This design was run with a modified .lib file in place of the original IHP SG13G2 PDK's. Gate delays, capacitances and power were changed (see the excerpt below), so these are not the results of the original IHP SG13G2. The PDK's .lef, .gds and wire RC files are unchanged.

`src/rtl/stereo_mixer_seq.sv`:
```
// Sequential stereo mixer: captures NUM_CH voices on a sample tick, accumulates one voice per
// cycle, then saturates and presents the left/right mix with a one-cycle valid strobe.
module stereo_mixer_seq #(
    parameter int unsigned NUM_CH         = 4,
    parameter int unsigned WIDTH          = 16,
    parameter int unsigned VOL_W          = 8,
    parameter int unsigned HEADROOM_SHIFT = 2
) (
    input  logic                      clk_in,
    input  logic                      rst_in,
    input  logic                      sample_valid_in,
    input  logic [NUM_CH*WIDTH-1:0]   note_data_in,
    input  logic [NUM_CH*2-1:0]       stereo_data_in,
    input  logic [NUM_CH*VOL_W-1:0]   vol_in,
    input  logic                      stereo_on,
    output logic [WIDTH-1:0]          sample_l,
    output logic [WIDTH-1:0]          sample_r,
    output logic                      sample_valid_out,
    output logic                      busy_out,
    output logic                      overrun_out
);

    localparam int unsigned PW = WIDTH + VOL_W + 1;
    localparam int unsigned AW = WIDTH + VOL_W + 1 + $clog2(NUM_CH) + 1;
    localparam int unsigned IW = (NUM_CH > 1) ? $clog2(NUM_CH) : 1;
    localparam int unsigned SH = VOL_W + HEADROOM_SHIFT;

    localparam logic signed [AW-1:0] SAT_MAX = {{(AW-WIDTH+1){1'b0}}, {(WIDTH-1){1'b1}}};
    localparam logic signed [AW-1:0] SAT_MIN = {{(AW-WIDTH+1){1'b1}}, {(WIDTH-1){1'b0}}};

    typedef enum logic [1:0] {StIdle, StAccum, StDone} state_e;

    state_e                     state_q, state_d;
    logic [IW-1:0]              idx_q, idx_d;
    logic signed [AW-1:0]       acc_l_q, acc_l_d, acc_r_q, acc_r_d;
    logic [NUM_CH*WIDTH-1:0]    note_q;
    logic [NUM_CH*2-1:0]        route_q;
    logic [NUM_CH*VOL_W-1:0]    vol_q;
    logic                       stereo_q;
    logic                       capture;
    logic [WIDTH-1:0]           sample_l_q, sample_r_q;
    logic                       valid_q, overrun_q;

    logic [WIDTH-1:0]           note_sel;
    logic [VOL_W-1:0]           vol_sel;
    logic [1:0]                 route_sel;
    logic signed [PW-1:0]       prod;

    // Floor via arithmetic shift, then clamp into the signed output range.
    function automatic logic [WIDTH-1:0] saturate(input logic signed [AW-1:0] a);
        logic signed [AW-1:0] s;
        s = a >>> SH;
        if (s > SAT_MAX) begin
            return SAT_MAX[WIDTH-1:0];
        end else if (s < SAT_MIN) begin
            return SAT_MIN[WIDTH-1:0];
        end
        return s[WIDTH-1:0];
    endfunction

    always_comb begin
        note_sel  = '0;
        vol_sel   = '0;
        route_sel = '0;
        for (int unsigned i = 0; i < NUM_CH; i++) begin
            if (idx_q == IW'(i)) begin
                note_sel  = note_q[i*WIDTH +: WIDTH];
                vol_sel   = vol_q[i*VOL_W +: VOL_W];
                route_sel = route_q[i*2 +: 2];
            end
        end
    end

    assign prod = PW'($signed(note_sel)) * PW'($signed({1'b0, vol_sel}));

    always_comb begin
        state_d = state_q;
        idx_d   = idx_q;
        acc_l_d = acc_l_q;
        acc_r_d = acc_r_q;
        capture = 1'b0;
        unique case (state_q)
            StIdle: begin
                if (sample_valid_in) begin
                    capture = 1'b1;
                    acc_l_d = '0;
                    acc_r_d = '0;
                    idx_d   = '0;
                    state_d = StAccum;
                end
            end
            StAccum: begin
                if (route_sel[1] || !stereo_q) acc_l_d = acc_l_q + AW'(prod);
                if (route_sel[0] || !stereo_q) acc_r_d = acc_r_q + AW'(prod);
                if (idx_q == IW'(NUM_CH - 1)) begin
                    state_d = StDone;
                end else begin
                    idx_d = idx_q + IW'(1);
                end
            end
            StDone: begin
                state_d = StIdle;
            end
            default: begin
                state_d = StIdle;
            end
        endcase
    end

    assign busy_out = (state_q != StIdle);

    always_ff @(posedge clk_in) begin
        if (rst_in) begin
            state_q    <= StIdle;
            idx_q      <= '0;
            acc_l_q    <= '0;
            acc_r_q    <= '0;
            note_q     <= '0;
            route_q    <= '0;
            vol_q      <= '0;
            stereo_q   <= 1'b0;
            sample_l_q <= '0;
            sample_r_q <= '0;
            valid_q    <= 1'b0;
            overrun_q  <= 1'b0;
        end else begin
            state_q   <= state_d;
            idx_q     <= idx_d;
            acc_l_q   <= acc_l_d;
            acc_r_q   <= acc_r_d;
            valid_q   <= (state_q == StDone);
            overrun_q <= overrun_q | (busy_out & sample_valid_in);
            if (capture) begin
                note_q   <= note_data_in;
                route_q  <= stereo_data_in;
                vol_q    <= vol_in;
                stereo_q <= stereo_on;
            end
            if (state_q == StDone) begin
                sample_l_q <= saturate(acc_l_q);
                sample_r_q <= saturate(acc_r_q);
            end
        end
    end

    assign sample_l         = sample_l_q;
    assign sample_r         = sample_r_q;
    assign sample_valid_out = valid_q;
    assign overrun_out      = overrun_q;

endmodule
```
`config.mk`:
```
export PLATFORM = ihp-sg13g2
export DESIGN_NAME = stereo_mixer_seq
export DESIGN_NICKNAME = d
export VERILOG_FILES = /design/src/rtl/stereo_mixer_seq.sv
export SDC_FILE = /design/constraint.sdc
export NUM_CORES = 1
export LEC_CHECK = 0
export ABC_CLOCK_PERIOD_IN_PS = 6600
export BUFFER_PORTS_ARGS = -buffer_cell sg13g2_buf_2
export CAP_MARGIN = 30
export CORE_MARGIN = 17
export CORE_UTILIZATION = 60
export DETAILED_ROUTE_END_ITERATION = 6
export LIB_FILES = /design/modified/sg13g2_stdcell_typ_1p20V_25C.lib
export PLACE_DENSITY = 0.77
export SYNTH_ARGS = -nofsm -noshare
export SYNTH_HDL_FRONTEND = slang
export SYNTH_SLANG_ARGS = --single-unit
export TNS_END_PERCENT = 5
```
`constraint.sdc`:
```
create_clock -name clk_in -period 6.6 [get_ports clk_in]
set_input_delay 0 -clock clk_in [delete_from_list [all_inputs] [get_ports clk_in]]
set_output_delay 0 -clock clk_in [all_outputs]
set_load 0.1 [all_outputs]
```
`ihp-sg13g2_excerpts/config.mk`:
```
# Some lines of ihp-sg13g2/config.mk
# The design's config.mk overrides what is set with ?=.
export DONT_USE_CELLS += \
sg13g2_lgcp_1 \
sg13g2_sighold \
sg13g2_slgcp_1 \
sg13g2_dfrbp_2
export MIN_ROUTING_LAYER    ?= Metal2
export MAX_ROUTING_LAYER    ?= Metal5
```
`ihp-sg13g2_excerpts/tech.lef`:
```
# Some lines of ihp-sg13g2/lef/sg13g2_tech.lef
LAYER Metal1
  TYPE ROUTING ;
  DIRECTION HORIZONTAL ;
  PITCH 0.42 ;
  WIDTH 0.16 ;
END Metal1
LAYER Metal2
  TYPE ROUTING ;
  DIRECTION VERTICAL ;
  PITCH 0.48 ;
  WIDTH 0.20 ;
END Metal2
LAYER Metal3
  TYPE ROUTING ;
  DIRECTION HORIZONTAL ;
  PITCH 0.42 ;
  WIDTH 0.20 ;
END Metal3
LAYER Metal4
  TYPE ROUTING ;
  DIRECTION VERTICAL ;
  PITCH 0.48 ;
  WIDTH 0.20 ;
END Metal4
LAYER Metal5
  TYPE ROUTING ;
  DIRECTION HORIZONTAL ;
  PITCH 0.42 ;
  WIDTH 0.20 ;
END Metal5
# Some lines of ihp-sg13g2/lef/sg13g2_stdcell.lef
SITE CoreSite
  CLASS CORE ;
  SIZE 0.48 BY 3.78 ;
END CoreSite
```
`ihp-sg13g2_excerpts/setRC.tcl`:
```
# Some lines of ihp-sg13g2/setRC.tcl
# Resistance in kohm and capacitance in pF, per um of wire. Final timing uses extracted values instead.
set_layer_rc -layer Metal2 -resistance 2.53519E-03 -capacitance 1.69121E-04
set_layer_rc -layer Metal3 -resistance 1.54329E-03 -capacitance 1.82832E-04
set_layer_rc -layer Metal4 -resistance 6.31424E-04 -capacitance 1.66454E-04
set_layer_rc -layer Metal5 -resistance 6.84051E-04 -capacitance 8.57431E-05
set_wire_rc -signal -resistance 2.07259E-03 -capacitance 1.73072E-04
set_wire_rc -clock -resistance 2.48603E-03 -capacitance 1.44812E-04
```
`ihp-sg13g2_excerpts/modified/cells.lib`:
```
/* modified .lib: these are not the original PDK's values */
/* Excerpt of the modified library that the flow read. Cells: for some kinds of gate, the type with
   the most total area after synthesis (run 1). Some cells of the worst setup path after synthesis
   (run 1) are included. Delay tables are given for some arcs of that path, cut to the rows and
   columns near its slews and loads. Of an arc's conditions, only those that set its delay on the
   path are kept. Further tables are examples, with their first few index points only. Other cells,
   attributes and tables are omitted. */
/* /design/modified/sg13g2_stdcell_typ_1p20V_25C.lib (modified) */
library (sg13g2_stdcell_typ_1p20V_25C) {
  delay_model : table_lookup;
  capacitive_load_unit (1,pf);
  leakage_power_unit : "1pW";
  time_unit : "1ns";
  voltage_unit : "1V";
  nom_voltage : 1.2;
  power_lut_template (POWER_7x7ds1) {
    variable_1 : input_transition_time;
    variable_2 : total_output_net_capacitance;
  }
  lu_table_template (TIMING_DELAY_7x7ds1) {
    variable_1 : input_net_transition;
    variable_2 : total_output_net_capacitance;
  }
  power_lut_template (passive_POWER_7x1ds1) {
    variable_1 : input_transition_time;
  }
  cell (sg13g2_a21oi_1) {
    area : 9.072;
    cell_leakage_power : 70.9757;
    pin (Y) {
      direction : "output";
      function : "!((A1*A2)+B1)";
    }
    pin (A1) {
      direction : "input";
      capacitance : 0.00346601;
      rise_capacitance : 0.00343381;
      fall_capacitance : 0.00349821;
    }
    pin (A2) {
      direction : "input";
      capacitance : 0.00350691;
      rise_capacitance : 0.00356019;
      fall_capacitance : 0.00345363;
    }
    pin (B1) {
      direction : "input";
      capacitance : 0.00331003;
      rise_capacitance : 0.00339112;
      fall_capacitance : 0.00322896;
    }
  }
  cell (sg13g2_a22oi_1) {
    area : 10.8486;
    pin (Y) {
      direction : "output";
      function : "!((A1*A2)+(B1*B2))";
      timing () {
        related_pin : "A1";
        timing_sense : negative_unate;
        timing_type : combinational;
        when : "(A2 * B1)";
        cell_fall (TIMING_DELAY_7x7ds1) {
          index_1 ("0.0186, 0.0966, 0.174");
          index_2 ("0.001, 0.0234, 0.039");
          values ( \
            "0.0605048, 0.189951, 0.277237", \
            "0.103477, 0.247124, 0.334976", \
            "0.131195, 0.298002, 0.390276" \
          );
        }
      }
    }
    pin (A1) {
      direction : "input";
      capacitance : 0.00356915;
      rise_capacitance : 0.00354266;
      fall_capacitance : 0.00359565;
    }
    pin (A2) {
      direction : "input";
      capacitance : 0.00356004;
      rise_capacitance : 0.00361912;
      fall_capacitance : 0.00350098;
    }
    pin (B1) {
      direction : "input";
      capacitance : 0.00349355;
      rise_capacitance : 0.00365131;
      fall_capacitance : 0.0033358;
    }
    pin (B2) {
      direction : "input";
      capacitance : 0.0034677;
      rise_capacitance : 0.00354061;
      fall_capacitance : 0.0033948;
    }
  }
  cell (sg13g2_and2_1) {
    area : 9.072;
    cell_leakage_power : 85.3182;
    pin (X) {
      direction : "output";
      function : "(A*B)";
      timing () {
        related_pin : "A";
        timing_sense : positive_unate;
        timing_type : combinational;
        cell_rise (TIMING_DELAY_7x7ds1) {
          index_1 ("0.0186, 0.0966");
          index_2 ("0.001, 0.0234");
          values ( \
            "0.0994462, 0.202623", \
            "0.147731, 0.252368" \
          );
        }
      }
    }
    pin (A) {
      direction : "input";
      capacitance : 0.00249171;
      rise_capacitance : 0.00249348;
      fall_capacitance : 0.00248993;
    }
    pin (B) {
      direction : "input";
      capacitance : 0.0024854;
      rise_capacitance : 0.00253771;
      fall_capacitance : 0.00243309;
    }
  }
  cell (sg13g2_buf_1) {
    area : 7.2576;
    cell_leakage_power : 84.9441;
    pin (X) {
      direction : "output";
      function : "A";
    }
    pin (A) {
      direction : "input";
      capacitance : 0.00194652;
      rise_capacitance : 0.00197175;
      fall_capacitance : 0.00192128;
    }
  }
  cell (sg13g2_buf_8) {
    area : 23.5872;
    pin (X) {
      direction : "output";
      function : "A";
      timing () {
        related_pin : "A";
        timing_sense : positive_unate;
        timing_type : combinational;
        cell_rise (TIMING_DELAY_7x7ds1) {
          index_1 ("0.0186, 0.0966");
          index_2 ("0.001, 0.1872");
          values ( \
            "0.0720728, 0.166037", \
            "0.120845, 0.216327" \
          );
        }
      }
    }
    pin (A) {
      direction : "input";
      capacitance : 0.00736657;
      rise_capacitance : 0.00748961;
      fall_capacitance : 0.00724354;
    }
  }
  cell (sg13g2_dfrbpq_1) {
    area : 48.9888;
    cell_leakage_power : 280.784;
    pin (Q) {
      direction : "output";
      function : "IQ";
      timing () {
        related_pin : "CLK";
        timing_sense : non_unate;
        timing_type : rising_edge;
        cell_fall (TIMING_DELAY_7x7ds1) {
          index_1 ("0.0186, 0.0966");
          index_2 ("0.001, 0.0234");
          values ( \
            "0.206742, 0.280218", \
            "0.257138, 0.330783" \
          );
        }
      }
    }
    pin (CLK) {
      direction : "input";
      capacitance : 0.00224344;
      rise_capacitance : 0.00240517;
      fall_capacitance : 0.00205475;
      internal_power () {
        rise_power (passive_POWER_7x1ds1) {
          index_1 ("0.0186, 0.0966");
          values ( \
            "0.0170121, 0.0164172" \
          );
        }
      }
    }
    pin (D) {
      direction : "input";
      capacitance : 0.00114989;
      rise_capacitance : 0.00114172;
      fall_capacitance : 0.00115807;
    }
    pin (RESET_B) {
      direction : "input";
      capacitance : 0.00412019;
      rise_capacitance : 0.00412824;
      fall_capacitance : 0.00411349;
    }
    ff (IQ,IQN) {
      clear : "RESET_B'";
      clocked_on : "CLK";
      next_state : "D";
    }
  }
  cell (sg13g2_inv_1) {
    area : 5.4432;
    cell_leakage_power : 29.6115;
    pin (Y) {
      direction : "output";
      function : "!(A)";
      timing () {
        related_pin : "A";
        timing_sense : negative_unate;
        timing_type : combinational;
        cell_rise (TIMING_DELAY_7x7ds1) {
          index_1 ("0.0186, 0.0966, 0.174");
          index_2 ("0.001, 0.0234, 0.039");
          values ( \
            "0.0294075, 0.121403, 0.183236", \
            "0.0569618, 0.182152, 0.246449", \
            "0.0707268, 0.230273, 0.302069" \
          );
        }
      }
    }
    pin (A) {
      direction : "input";
      capacitance : 0.0026954;
      rise_capacitance : 0.00274405;
      fall_capacitance : 0.00264677;
    }
  }
  cell (sg13g2_mux2_2) {
    area : 19.9584;
    pin (X) {
      direction : "output";
      function : "(!S*A0)+(S*A1)";
      timing () {
        related_pin : "S";
        timing_sense : negative_unate;
        timing_type : combinational;
        when : "(A0 * !A1)";
        cell_fall (TIMING_DELAY_7x7ds1) {
          index_1 ("0.174, 0.3294, 0.6408");
          index_2 ("0.001, 0.0468, 0.078");
          values ( \
            "0.28545, 0.390057, 0.440606", \
            "0.326204, 0.430752, 0.481048", \
            "0.385687, 0.490039, 0.540904" \
          );
        }
      }
    }
    pin (A0) {
      direction : "input";
      capacitance : 0.00249487;
      rise_capacitance : 0.00253039;
      fall_capacitance : 0.00245934;
    }
    pin (A1) {
      direction : "input";
      capacitance : 0.00258774;
      rise_capacitance : 0.00262339;
      fall_capacitance : 0.00255209;
    }
    pin (S) {
      direction : "input";
      capacitance : 0.00453796;
      rise_capacitance : 0.00457974;
      fall_capacitance : 0.00449618;
    }
  }
  cell (sg13g2_mux4_1) {
    area : 38.1024;
    cell_leakage_power : 241.787;
    pin (X) {
      direction : "output";
      function : "(A0*(!S0*!S1))+(A1*(S0*!S1))+(A2*(!S0*S1))+(A3*(S0*S1))";
    }
    pin (A0) {
      direction : "input";
      capacitance : 0.00250416;
      rise_capacitance : 0.00254329;
      fall_capacitance : 0.00246503;
    }
    pin (A1) {
      direction : "input";
      capacitance : 0.00248377;
      rise_capacitance : 0.0025205;
      fall_capacitance : 0.00244705;
    }
    pin (A2) {
      direction : "input";
      capacitance : 0.00250295;
      rise_capacitance : 0.00254052;
      fall_capacitance : 0.00246537;
    }
    pin (A3) {
      direction : "input";
      capacitance : 0.00255853;
      rise_capacitance : 0.00259505;
      fall_capacitance : 0.002522;
    }
    pin (S0) {
      direction : "input";
      capacitance : 0.0074239;
      rise_capacitance : 0.00884759;
      fall_capacitance : 0.00600021;
    }
    pin (S1) {
      direction : "input";
      capacitance : 0.00451624;
      rise_capacitance : 0.00456597;
      fall_capacitance : 0.00446652;
    }
  }
  cell (sg13g2_nand2_1) {
    area : 7.2576;
    cell_leakage_power : 68.2463;
    pin (Y) {
      direction : "output";
      function : "!(A*B)";
      timing () {
        related_pin : "A";
        timing_sense : negative_unate;
        timing_type : combinational;
        cell_rise (TIMING_DELAY_7x7ds1) {
          index_1 ("0.0186, 0.0966");
          index_2 ("0.001, 0.0234");
          values ( \
            "0.0190831, 0.0729627", \
            "0.0367127, 0.108791" \
          );
        }
      }
      internal_power () {
        related_pin : "B";
        rise_power (POWER_7x7ds1) {
          index_1 ("0.0186, 0.0966");
          index_2 ("0.001, 0.0234, 0.039");
          values ( \
            "0.00293477, 0.00315674, 0.00311961", \
            "0.00270525, 0.00295194, 0.00295975" \
          );
        }
      }
    }
    pin (A) {
      direction : "input";
      capacitance : 0.00297251;
      rise_capacitance : 0.00301547;
      fall_capacitance : 0.00292955;
    }
    pin (B) {
      direction : "input";
      capacitance : 0.00306746;
      rise_capacitance : 0.00318891;
      fall_capacitance : 0.00294601;
    }
  }
  cell (sg13g2_nor2_1) {
    area : 7.2576;
    cell_leakage_power : 53.071;
    pin (Y) {
      direction : "output";
      function : "!(A+B)";
    }
    pin (A) {
      direction : "input";
      capacitance : 0.00316231;
      rise_capacitance : 0.00313267;
      fall_capacitance : 0.00319195;
    }
    pin (B) {
      direction : "input";
      capacitance : 0.00303582;
      rise_capacitance : 0.00311248;
      fall_capacitance : 0.00295915;
    }
  }
  cell (sg13g2_nor4_2) {
    area : 21.7728;
    pin (Y) {
      direction : "output";
      function : "!(A+B+C+D)";
      timing () {
        related_pin : "A";
        timing_sense : negative_unate;
        timing_type : combinational;
        cell_rise (TIMING_DELAY_7x7ds1) {
          index_1 ("0.0186, 0.0966");
          index_2 ("0.001, 0.0468, 0.078");
          values ( \
            "0.111204, 0.386114, 0.570494", \
            "0.13666, 0.41212, 0.597162" \
          );
        }
      }
    }
    pin (A) {
      direction : "input";
      capacitance : 0.00598924;
      rise_capacitance : 0.00592004;
      fall_capacitance : 0.00605842;
    }
    pin (B) {
      direction : "input";
      capacitance : 0.00594585;
      rise_capacitance : 0.0059278;
      fall_capacitance : 0.00596388;
    }
    pin (C) {
      direction : "input";
      capacitance : 0.00589894;
      rise_capacitance : 0.00592816;
      fall_capacitance : 0.00586973;
    }
    pin (D) {
      direction : "input";
      capacitance : 0.00575533;
      rise_capacitance : 0.00594743;
      fall_capacitance : 0.00556323;
    }
  }
  cell (sg13g2_o21ai_1) {
    area : 9.072;
    cell_leakage_power : 64.5864;
    pin (Y) {
      direction : "output";
      function : "!((A1+A2)*B1)";
      timing () {
        related_pin : "A1";
        timing_sense : negative_unate;
        timing_type : combinational;
        cell_rise (TIMING_DELAY_7x7ds1) {
          index_1 ("0.0186, 0.0966, 0.174");
          index_2 ("0.001, 0.0234");
          values ( \
            "0.0621626, 0.207973", \
            "0.0886739, 0.23811", \
            "0.105912, 0.263901" \
          );
        }
      }
    }
    pin (A1) {
      direction : "input";
      capacitance : 0.0030344;
      rise_capacitance : 0.00311776;
      fall_capacitance : 0.00295103;
    }
    pin (A2) {
      direction : "input";
      capacitance : 0.00300654;
      rise_capacitance : 0.00317479;
      fall_capacitance : 0.00283829;
    }
    pin (B1) {
      direction : "input";
      capacitance : 0.00288867;
      rise_capacitance : 0.00296966;
      fall_capacitance : 0.00280768;
    }
  }
  cell (sg13g2_or2_1) {
    area : 9.072;
    cell_leakage_power : 85.0223;
    pin (X) {
      direction : "output";
      function : "(A+B)";
      timing () {
        related_pin : "A";
        timing_sense : positive_unate;
        timing_type : combinational;
        cell_rise (TIMING_DELAY_7x7ds1) {
          index_1 ("0.0186, 0.0966");
          index_2 ("0.001, 0.0234, 0.039");
          values ( \
            "0.057494, 0.124788, 0.169089", \
            "0.095401, 0.163229, 0.207584" \
          );
        }
      }
    }
    pin (A) {
      direction : "input";
      capacitance : 0.00246875;
      rise_capacitance : 0.0024593;
      fall_capacitance : 0.00247819;
    }
    pin (B) {
      direction : "input";
      capacitance : 0.00229712;
      rise_capacitance : 0.00234896;
      fall_capacitance : 0.00224527;
    }
  }
  cell (sg13g2_tiehi) {
    area : 7.2576;
    cell_leakage_power : 43.5496;
    pin (L_HI) {
      direction : "output";
      function : "1";
    }
  }
  cell (sg13g2_xnor2_1) {
    area : 14.5152;
    cell_leakage_power : 77.9068;
    pin (Y) {
      direction : "output";
      function : "!(A^B)";
      timing () {
        related_pin : "B";
        timing_sense : positive_unate;
        timing_type : combinational;
        when : "A";
        cell_rise (TIMING_DELAY_7x7ds1) {
          index_1 ("0.0186, 0.0966, 0.174");
          index_2 ("0.001, 0.0234");
          values ( \
            "0.0878128, 0.174016", \
            "0.129427, 0.217574", \
            "0.156966, 0.246266" \
          );
        }
      }
      timing () {
        related_pin : "B";
        timing_sense : non_unate;
        timing_type : combinational;
        cell_rise (TIMING_DELAY_7x7ds1) {
          index_1 ("0.0186, 0.0966, 0.174, 0.3294");
          index_2 ("0.001, 0.0234, 0.039");
          values ( \
            "0.0608106, 0.232471, 0.348601", \
            "0.0973164, 0.278928, 0.395431", \
            "0.120211, 0.323141, 0.440895", \
            "0.151198, 0.400542, 0.529166" \
          );
        }
      }
      internal_power () {
        related_pin : "B";
        rise_power (POWER_7x7ds1) {
          index_1 ("0.0186, 0.0966, 0.174");
          index_2 ("0.001, 0.0234, 0.039");
          values ( \
            "0.0132843, 0.0132291, 0.0129277", \
            "0.0127212, 0.0129845, 0.0129205", \
            "0.0127305, 0.0130077, 0.0129159" \
          );
        }
      }
    }
    pin (A) {
      direction : "input";
      capacitance : 0.00562179;
      rise_capacitance : 0.00565498;
      fall_capacitance : 0.0055886;
    }
    pin (B) {
      direction : "input";
      capacitance : 0.00508831;
      rise_capacitance : 0.00510961;
      fall_capacitance : 0.00506701;
    }
  }
}
```
Results with the modified .lib:
[Cells and area after synthesis (run 1), for the excerpt's cell types]
Instances and area
  dfrbpq_1: count 199, total area 9748.8 um^2
  nand2_1: count 475, total area 3447.4 um^2
  xnor2_1: count 179, total area 2598.2 um^2
  o21ai_1: count 242, total area 2195.4 um^2
  a21oi_1: count 238, total area 2159.1 um^2
  buf_1: count 198, total area 1437.0 um^2
  nor2_1: count 169, total area 1226.5 um^2
  mux4_1: count 26, total area 990.7 um^2
  a22oi_1: count 77, total area 835.3 um^2
  and2_1: count 61, total area 553.4 um^2
  inv_1: count 77, total area 419.1 um^2
  buf_8: count 14, total area 330.2 um^2
  or2_1: count 32, total area 290.3 um^2
  mux2_2: count 3, total area 59.9 um^2
  nor4_2: count 2, total area 43.5 um^2
  tiehi: count 1, total area 7.3 um^2
  types not in the excerpt (24): count 521, total area 6192.5 um^2
  total: count 2514, total area 32534.7 um^2

[Slew, load and delay along the worst setup path after synthesis (run 1)]
OpenSTA, ideal clock, no wires.
Start of the path
  kind: register -> register
  launch clock arrival: 0.0000 ns
Arcs
  dfrbpq_1: arc CLK to Q, transitions rise to fall, input transition 0.0000 ns, output load 0.0072 pF, cell delay 0.2152 ns
  buf_8: arc A to X, transitions fall to fall, input transition 0.0434 ns, output load 0.0204 pF, cell delay 0.1054 ns
  buf_16: arc A to X, transitions fall to fall, input transition 0.0311 ns, output load 0.0684 pF, cell delay 0.1046 ns
  mux4_1: arc S0 to X, transitions fall to rise, input transition 0.0375 ns, output load 0.0033 pF, cell delay 0.2569 ns
  buf_4: arc A to X, transitions rise to rise, input transition 0.0486 ns, output load 0.0200 pF, cell delay 0.1323 ns
  buf_8: arc A to X, transitions rise to rise, input transition 0.0494 ns, output load 0.0356 pF, cell delay 0.1090 ns
  a22oi_1: arc A1 to Y, transitions rise to fall, input transition 0.0418 ns, output load 0.0030 pF, cell delay 0.0849 ns
  o21ai_1: arc A1 to Y, transitions fall to rise, input transition 0.0707 ns, output load 0.0020 pF, cell delay 0.0863 ns
  buf_1: arc A to X, transitions rise to rise, input transition 0.0612 ns, output load 0.0139 pF, cell delay 0.1364 ns
  xor2_1: arc A to X, transitions rise to rise, input transition 0.0860 ns, output load 0.0051 pF, cell delay 0.1653 ns
  xnor2_1: arc B to Y, transitions rise to rise, input transition 0.0959 ns, output load 0.0103 pF, cell delay 0.1726 ns
  xnor2_1: arc B to Y, transitions rise to rise, input transition 0.1692 ns, output load 0.0033 pF, cell delay 0.1645 ns
  (+15 left out)
  buf_4: arc A to X, transitions fall to fall, input transition 0.0391 ns, output load 0.0273 pF, cell delay 0.1168 ns
  a21oi_2: arc A2 to Y, transitions fall to rise, input transition 0.0466 ns, output load 0.0103 pF, cell delay 0.1206 ns
  a21oi_1: arc A2 to Y, transitions rise to fall, input transition 0.1000 ns, output load 0.0030 pF, cell delay 0.1120 ns
  o21ai_1: arc A1 to Y, transitions fall to rise, input transition 0.0635 ns, output load 0.0121 pF, cell delay 0.1507 ns
  a21oi_2: arc A1 to Y, transitions rise to fall, input transition 0.1462 ns, output load 0.0091 pF, cell delay 0.1314 ns
  a21o_1: arc B1 to X, transitions fall to fall, input transition 0.0909 ns, output load 0.0150 pF, cell delay 0.2185 ns
  a21oi_2: arc A1 to Y, transitions fall to rise, input transition 0.0851 ns, output load 0.0072 pF, cell delay 0.1130 ns
  a22oi_1: arc A2 to Y, transitions rise to fall, input transition 0.0848 ns, output load 0.0061 pF, cell delay 0.1317 ns
  nor4_2: arc A to Y, transitions fall to rise, input transition 0.0911 ns, output load 0.0196 pF, cell delay 0.2464 ns
  mux2_2: arc S to X, transitions rise to fall, input transition 0.2263 ns, output load 0.0063 pF, cell delay 0.3113 ns
  a221oi_1: arc B1 to Y, transitions fall to rise, input transition 0.0562 ns, output load 0.0031 pF, cell delay 0.1732 ns
  nor2_1: arc B to Y, transitions rise to fall, input transition 0.1492 ns, output load 0.0012 pF, cell delay 0.0516 ns
End of the path
  arrival: 5.6342 ns
  data required time: 6.4311 ns
  setup slack: 0.7970 ns

Results with the modified .lib:
==> results of run 1 <==
==> final timing paths <==
check	end	slack, ps	cells after the start
worst max-delay path	acc_l_q[27]$_SDFFE_PP0P_	270	34
worst min-delay path	acc_l_q[1]$_SDFFE_PP0P_	200	3
worst max register to register	acc_l_q[27]$_SDFFE_PP0P_	270	34
worst min register to register	sample_r[14]$_SDFFE_PP0P_	380	2
==> per-stage QoR <==
| step | util | hold slack [ps] | setup slack (ps) | instance area (µm²) |
|---|---|---|---|---|
| after global routing | 0.722 | 169 | -217 | 38700 |
| after global placement | 0.636 | 207 | -86.7 | 34100 |
| after detailed placement | 0.636 | 213 | -199 | 34100 |
| final | 0.722 | 200 | 275 | 38700 |
| after CTS | 0.701 | 159 | 9.58 | 37600 |
| after floorplan | - | 133 | 797 | 34000 |
==> state kept, by name (all words and copies together) (netlist names) <==
| signal | cells |
|---|---|
| acc_r_q | 28 |
| overrun_out | 1 |
| vol_q | 32 |
| sample_l | 16 |
| note_q | 64 |
| stereo_q | 1 |
| idx_q | 2 |
| state_q | 2 |
| route_q | 8 |
| sample_valid_out | 1 |
| acc_l_q | 28 |
| sample_r | 16 |
==> area by class of cell <==
type | count | area (µm²)
multi-input combinational | 1932 | 19500
sequential | 199 | 9750
clock buffer | 56 | 1570
inverter | 78 | 428
fill | 2453 | 14900
timing repair buffer | 608 | 6000
tie | 199 | 1440
==> cells in the mapped netlist, drive strengths merged, types with 16 or more instances <==
cell type	n
nor2	172
or2	32
nor3	39
buf	304
inv	78
nand2	478
xor2	61
mux2	16
nand3b	21
a21oi	250
dfrbpq	199
o21ai	242
nand3	38
a21o	60
xnor2	179
a22oi	77
mux4	26
nand4	35
nor2b	31
a221oi	29
nand2b	50
and2	61
==> per-layer routing <==
layer | vias up | global-route usage | share of wire
Metal5 | - | 0 | 0.00070
Metal4 | 12 | 0.00583 | 0.077
Metal3 | 907 | 0.187 | 0.41
Metal2 | 8565 | 0.336 | 0.51
Metal1 | 9460 | - | -
==> timing repair <==
action,4_1_cts,5_1_grt
hold buffers,111,0
endpoints found under the hold margin,110,0
setup endpoints to repair,11,18
gates resized for setup,4,90
pin swaps,6,81
setup buffers,13,105
==> logic make-up (layout without fill, tap and decap cells) <==
family	Yosys count	after routing
simple gates	992	992
compound gates	658	658
buf+inv	382	742
xor+xnor	240	240
flops	199	199
mux	42	42
other cells	1	199
==> worst min-delay path: stages <==
cell and delay (ps):
dlygate4sd3_1 440, buf_2 140, nor2_1 50
==> power by group through the flow <==
stage                     sequential [mW]  clock [mW]  combinational (mW)
final                                2.65        1.12               0.722
after global routing                 2.65        1.19               0.782
after CTS                            2.64        1.14               0.665
after detailed placement             2.67           0               0.618
after global placement               2.67           0               0.600
after floorplan                      2.65           0               0.535
==> qor.yml, run 1 <==
outcome:
  outcome: "finished with violations"
  violations: "fanout limit"
power_and_ir_drop:
  vdd_drop_max_v: 0.00268
  p_clk_frac: 0.250
  power_density_nw_per_um2: 116
  p_int_mw: 3.73
  sequentialPowerShare: 0.589
  netSwitchingFraction: 0.168
  p_comb_frac: 0.161
  power_mw: 4.49
  leakage_nw: 843
  power_switching_mw: 0.754
layout:
  fin_nets: 3175
  syn2layout_area_growth_pct: 18.9
  drive_above_1_share: 0.103
  final_common_cell: "nand2_1"
  final_cell_mix: "nand2_1, buf_1, o21ai_1, a21oi_1, buf_2"
  n_antenna_cell: 0
  fin_cells: 3072
yosys:
  ys_warn_count: 1
  synthTopCellsByArea: "dfrbpq_1, nand2_1, xnor2_1"
  yosysTopAreaCell: "dfrbpq_1"
  synthMuxAreaShare: 0.0395
  synth_cells: 2514
  synth_compound_area_frac: 0.201
  synth_comb_area_leader: "simple AND/OR/NAND/NOR gates"
  synthSimpleGateAreaFrac: 0.249
  synthDistinctLibCells: 40
  ys_seq_area_frac: 0.300
  synth_xor_area_frac: 0.107
  synth_top_area_frac: 0.300
  postSynthAreaPerCell_um2: 12.9
  ys.flop_type: "dfrbpq_1"
  ys_ff_latch: 199
  netlist_area_um2: 32500
placed_design:
  placed_cells: 2787
  post-dp-hpwl_mm: 52.0
  routabilityCongestion: 0.539
  io_buffers: 142
sta:
  report.final.hold_viol_count: 0
  setup_viol: 0
  tightest_slew_ps: 464
  tns_ps: 0
  drv_fanout: 1
  rsz0062_at_grt: "true"
  fmax_mhz: 158
  fin_crit_sh: 0.958
  clock_skew_ps: 16.4
  maxSlewViolCount: 0
  relSlewSlack: 0.815
  period_needed_ps: 6330
setup_path:
  crit_required_ps: 6910
  cp.buffers_inverters: 6
  crit_type: "flop to flop"
  timing.rr.start: "idx_q[1]$_SDFFE_PP0P_"
  path_max_fanout: 8
  critPathLaunchType: "flop"
  critical-path-slowest-cell: "mux2_2"
  endpoint_kind: "flop"
  slowest_delay_ps: 330
  crit_arrival_ps: 6630
  startpoint: "idx_q[1]$_SDFFE_PP0P_"
  crit_family: "compound AO/OA/AOI/OAI gates"
  cpMostUsedCell: "xnor2_1"
die:
  pin_count: 143
  core_area_um2: 53600
  nWellTaps: 0
  die_h_um: 267
  start_util: 0.607
  fp-row-count: 61
  dieArea_um2: 71200
  die_w_um: 267
routing:
  post_drt_wl_per_cell_um: 23.6
  wl_mm: 72.6
  drc_errors: 0
  vias: 18944
  dr_wl_metal3_mm: 29.7
  drtPass1Iterations: 5
  antenna_left: 0
  via_per_inst: 6.17
  drtIter0Drc: 1510
  metal4_length_mm: 5.62
  wl_metal2_mm: 37.2
clock_network:
  cts_num_sinks: 199
  clkLatencyLatePin_ps: 490
  cts_tree: "built"
  cts_buffers: 49
  htreeDepth: 5
  clk_pin_slew_worst_paths_ps: 40
  cts_root_buf: "buf_8"
  cts_buffer_depth: 3
global_routing:
  grt_pass1_vias: 17609
  grt_pass1_wl_mm: 113
  grt_use_total: 0.128
  antenna_found_initial: 0
  grt_max_degree: 17
  overflow: 0
worst_hold_path:
  hp-class: "input port to flop"
  hp-start: "rst_in"
job:
  drv_cap: 0
Note: power is estimated with default switching activity, not from simulation.
==> inputs of run 2 (changes only) <==
Settings changed: PLACE_DENSITY 0.77 to 0.87.
Results with the modified .lib:
==> run 2 against run 1 <==
The flow finishes with violations (fanout limit, setup timing). Die area did not move. Total power is 1.7% higher. Combinational power is 6.9% higher. Via count is 12% higher.
==> qor.yml, run 2 (same netlist as run 1, synthesis figures left out) <==
setup_path:
  crit_arrival_ps: 7030
  slowest_delay_ps: 470
  crit_type: "flop to flop"
  r2r_cells: 34
  path_max_fanout: 8
  crit_required_ps: 6910
  endpoint_kind: "flop"
  cpMostUsedCell: "a221oi_1"
  critPathLaunchType: "flop"
  critical-path-slowest-cell: "mux4_1"
routing:
  drc_errors: 0
  wl_mm: 88.8
  antenna_left: 0
  drtPass1Iterations: 5
  drtIter0Drc: 2410
  via_per_inst: 6.79
  vias: 21172
  post_drt_wl_per_cell_um: 28.5
die:
  nWellTaps: 0
  start_util: 0.607
  die_w_um: 267
  die_h_um: 267
  pin_count: 143
  dieArea_um2: 71200
  fp-row-count: 61
  core_area_um2: 53600
layout:
  fin_cells: 3117
  n_antenna_cell: 0
  largest_reg_flops: 64
  top_register: "note_q"
  fin_nets: 3220
  final_common_cell: "nand2_1"
  n_fill_cell: 2193
  finalCoreUtilization: 0.732
  syn2layout_area_growth_pct: 20.5
  drive_above_1_share: 0.105
  final_cell_mix: "nand2_1, buf_1, o21ai_1, a21oi_1, buf_2"
  reg_top3: "note_q x64, vol_q x32"
clock_network:
  htreeDepth: 5
  cts_buffers: 49
  cts_buffer_depth: 3
  cts_tree: "built"
  cts_root_buf: "buf_8"
  clk_pin_slew_worst_paths_ps: 40
  cts_num_sinks: 199
  clkLatencyLatePin_ps: 500
worst_hold_path:
  min_path_cells: 3
  hp-class: "input port to flop"
power_and_ir_drop:
  power_density_nw_per_um2: 116
  leakage_nw: 857
  sequentialPowerShare: 0.581
  p_int_mw: 3.75
  vdd_drop_max_v: 0.00497
  power_switching_mw: 0.815
  p_clk_frac: 0.250
  power_mw: 4.56
  netSwitchingFraction: 0.179
  p_comb_frac: 0.169
sta:
  clock_skew_ps: 17.6
  fmax_mhz: 149
  maxSlewViolCount: 0
  tns_ps: -273
  fin_ws_ps: -120
  setup_viol: 5
  rsz0062_at_grt: "true"
  tightest_slew_ps: 590
  holdWs_ps: 44.9
  drv_fanout: 1
  fin_crit_sh: 1.02
  report.final.hold_viol_count: 0
  period_needed_ps: 6720
  relSlewSlack: 0.765
outcome:
  violations: "fanout limit, setup timing"
  outcome: "finished with violations"
global_routing:
  antenna_found_initial: 0
  grt_max_degree: 17
  grt_pass1_wl_mm: 123
  overflow: 0
  grt_use_total: 0.141
  grt_pass1_vias: 18213
job:
  drv_cap: 0
placed_design:
  io_buffers: 142
  routabilityCongestion: 0.576
  placed_cells: 2776
  post-dp-hpwl_mm: 51.8
[run 2: cell count changes in the layout (fill, tap and decap cells not counted), sizes merged]
| cell | before | now |
|---|---|---|
| buf | 553 | 597 |
| dlygate4sd3 | 111 | 112 |
[run 2: through the flow]
| stage | setup WS, ps | area, µm² |
|---|---|---|
| 2_1_floorplan | 797 | 34000 |
| 3_3_place_gp | 115 | 34000 |
| 3_5_place_dp | -246 | 34000 |
| 4_1_cts | 5.10 | 37600 |
| 5_1_grt | -355 | 39200 |
| 6_report | -120 | 39200 |
[run 2: final cells by class]
cell class	instances	area, µm²	area share
Inverter	78	426	0.0109
Tie cell	199	1440	0.0368
Multi-Input combinational cell	1932	19500	0.499
Timing Repair Buffer	653	6460	0.165
Sequential cell	199	9750	0.249
Clock buffer	56	1570	0.0400
[run 2: path summary, 6_finish.rpt]
check                       startpoint                   endpoint  slack [ps]
max              idx_q[0]$_SDFFE_PP0P_   acc_l_q[23]$_SDFFE_PP0P_        -120
max reg2reg      idx_q[0]$_SDFFE_PP0P_   acc_l_q[23]$_SDFFE_PP0P_        -120
min reg2reg  sample_r[13]$_SDFFE_PP0P_  sample_r[13]$_SDFFE_PP0P_         380
min                             rst_in    acc_l_q[5]$_SDFFE_PP0P_          40
[run 2: power groups by stage]
stage / Clock [mW] / Combinational (mW) / Sequential [mW]
4_1_cts: 1.11 / 0.667 / 2.65
6_report: 1.14 / 0.772 / 2.65
3_3_place_gp: 0 / 0.592 / 2.67
5_1_grt: 1.18 / 0.822 / 2.65
3_5_place_dp: 0 / 0.615 / 2.67
2_1_floorplan: 0 / 0.535 / 2.65
[run 2: routing by layer]
layer	global-route usage	routed length [µm]	vias up
Metal1	-	-	9562
Metal2	0.377	41400	9692
Metal3	0.195	34200	1872
Metal4	0.0157	13100	46
Metal5	0	216	-
[run 2: timing repair]
action	CTS	global route
gates resized for setup	3	110
hold buffers	112	0
endpoints found under the hold margin	107	0
pin swaps	15	114
setup buffers	26	149
cloned	0	0
endpoints found under the setup margin	11	19
[run 2: critical path: cells and delay by family (launching register included)]
family	cells	cell delay, ps
AND/OR/NAND/NOR	8	970
AO/OA/AOI/OAI	16	3020
XOR/XNOR	2	430
multiplexers	2	800
buffers and inverters	6	960
flip-flops	1	360
==> inputs of run 3 (changes only) <==
Settings changed: SETUP_SLACK_MARGIN from default to 0.1.
Results with the modified .lib:
==> run 3 against run 2 <==
The flow still finishes with violations (fanout limit, setup timing). Worst setup slack got worse by 27 ps. Critical path depth increased by 2. Combinational power about the same. Sequential power about the same. Design area about the same. Clock-buffer cell count unchanged. Clock power about the same. Via count increased by 0.75%. Utilization about the same. Non-clock buffer count decreased by 4. Fmax decreased by 0.40%. Hold slack got worse by 3.6 ps. Critical endpoint unchanged. Highest routed layer unchanged.
==> qor.yml, run 3 (same netlist as run 1, synthesis figures left out) <==
power_and_ir_drop:
  power_mw: 4.56
  sequentialPowerShare: 0.581
  p_int_mw: 3.75
  p_comb_frac: 0.169
  power_density_nw_per_um2: 116
  p_clk_frac: 0.249
  leakage_nw: 863
  netSwitchingFraction: 0.178
  power_switching_mw: 0.813
  vdd_drop_max_v: 0.00497
global_routing:
  grt_pass1_vias: 18252
  grt_use_metal3: 0.192
  use_metal4: 0.0174
  grt_use_total: 0.142
  grt_max_degree: 17
  grt_pass1_wl_mm: 123
  grtUsagemetal2: 0.382
  antenna_found_initial: 0
  top_usage_layer: "Metal2"
  overflow: 0
outcome:
  outcome: "finished with violations"
  violations: "fanout limit, setup timing"
placed_design:
  io_buffers: 142
  pre_cts_slack_ps: -246
  post-dp-hpwl_mm: 51.8
  routabilityCongestion: 0.576
  placed_cells: 2776
layout:
  largest_reg_flops: 64
  syn2layout_area_growth_pct: 20.4
  final_cell_mix: "nand2_1, buf_1, o21ai_1, a21oi_1, buf_2"
  drive_above_1_share: 0.104
  reg_top3: "note_q x64, vol_q x32"
  fin_nets: 3216
  fin_cells: 3113
  n_fill_cell: 2157
  n_antenna_cell: 0
  final_common_cell: "nand2_1"
  top_register: "note_q"
  finalCoreUtilization: 0.731
die:
  dieArea_um2: 71200
  die_h_um: 267
  core_area_um2: 53600
  die_w_um: 267
  pin_count: 143
  start_util: 0.607
  fp-row-count: 61
  nWellTaps: 0
clock_network:
  clk_pin_slew_worst_paths_ps: 40
  cts_num_sinks: 199
  cts_tree: "built"
  cts_buffers: 49
  htreeDepth: 5
  cts_root_buf: "buf_8"
  clkLatencyLatePin_ps: 490
  cts_buffer_depth: 3
routing:
  drtIter0Drc: 2444
  vias: 21330
  drc_errors: 0
  antenna_left: 0
  drtPass1Iterations: 5
  via_per_inst: 6.85
  post_drt_wl_per_cell_um: 28.6
  wl_mm: 89.1
sta:
  relSlewSlack: 0.759
  rsz0062_at_grt: "true"
  setup_viol: 5
  fin_ws_ps: -147
  fin_crit_sh: 1.02
  clock_skew_ps: 17.5
  maxSlewViolCount: 0
  period_needed_ps: 6750
  holdWs_ps: 41.3
  drv_fanout: 1
  tightest_slew_ps: 605
  fmax_mhz: 148
  report.final.hold_viol_count: 0
setup_path:
  slowest_delay_ps: 340
  critPathLaunchType: "flop"
  crit_required_ps: 6900
  path_max_fanout: 6
  cpMostUsedCell: "o21ai_1"
  endpoint_kind: "flop"
  critical-path-slowest-cell: "dfrbpq_2"
  crit_arrival_ps: 7040
  crit_type: "flop to flop"
job:
  drv_cap: 0
worst_hold_path:
  hp-class: "input port to flop"
## run 3: cell types whose count changed in the layout (fill, tap and decap cells not counted)
cell	previous run	this run
a21oi_1	233	231
nor2_1	166	165
nor2_2	6	7
a21oi_2	17	19
buf_4	8	9
nand2b_2	1	0
buf_2	207	200
nand2b_1	49	50
inv_1	77	76
buf_1	318	320
inv_2	1	2
## run 3: worst max-delay path, delay by kind of cell, from the launching register on
kind,cells,cell delay [ps]
DFF,1,340
AOI/OAI and AO/OA,18,3210
xor gates and xnor gates,4,830
buffers and inverters,8,1230
muxes,2,550
and+or+nand+nor,4,430
## run 3: layout make-up
type | count | area (µm²) | area share
Timing Repair Buffer | 649 | 6430 | 0.164
Sequential cell | 199 | 9750 | 0.249
Tie cell | 199 | 1440 | 0.0369
Multi-Input combinational cell | 1932 | 19600 | 0.499
Inverter | 78 | 428 | 0.0109
Clock buffer | 56 | 1570 | 0.0400
## run 3: path summary, 6_finish.rpt
check | cells past startpoint | start | slack [ps] | to
setup / recovery | 36 | idx_q[0]$_SDFFE_PP0P_ | -150 | acc_l_q[23]$_SDFFE_PP0P_
setup reg to reg | 36 | idx_q[0]$_SDFFE_PP0P_ | -150 | acc_l_q[23]$_SDFFE_PP0P_
hold / removal | 3 | rst_in | 40 | acc_l_q[5]$_SDFFE_PP0P_
hold reg to reg | 2 | sample_r[13]$_SDFFE_PP0P_ | 380 | sample_r[13]$_SDFFE_PP0P_
## run 3: metal layers
layer	wire, µm	vias to the layer above
Metal5	251	-
Metal4	14200	49
Metal3	32900	2063
Metal2	41700	9652
Metal1	-	9566
## run 3: stage by stage
stage	setup TNS [ps]	instance area, µm²
detailed placement	-1790	34000
global placement	0	34000
finish	-395	39200
CTS	0	37700
floorplan	0	34000
global route	-4920	39200
## run 3: power by group through the flow
| stage | Clock (mW) | Sequential (mW) | Combinational, mW |
|---|---|---|---|
| final | 1.14 | 2.65 | 0.772 |
| after global routing | 1.18 | 2.65 | 0.823 |
| after CTS | 1.11 | 2.65 | 0.671 |
| after detailed placement | 0 | 2.67 | 0.615 |
| after global placement | 0 | 2.67 | 0.592 |
| after floorplan | 0 | 2.65 | 0.535 |
## run 3: timing repair
action,4_1_cts,5_1_grt
hold buffers,112,0
setup endpoints to repair,14,18
pin swaps,20,122
setup buffers,38,131
endpoints found under the hold margin,107,0
resized for setup,6,104
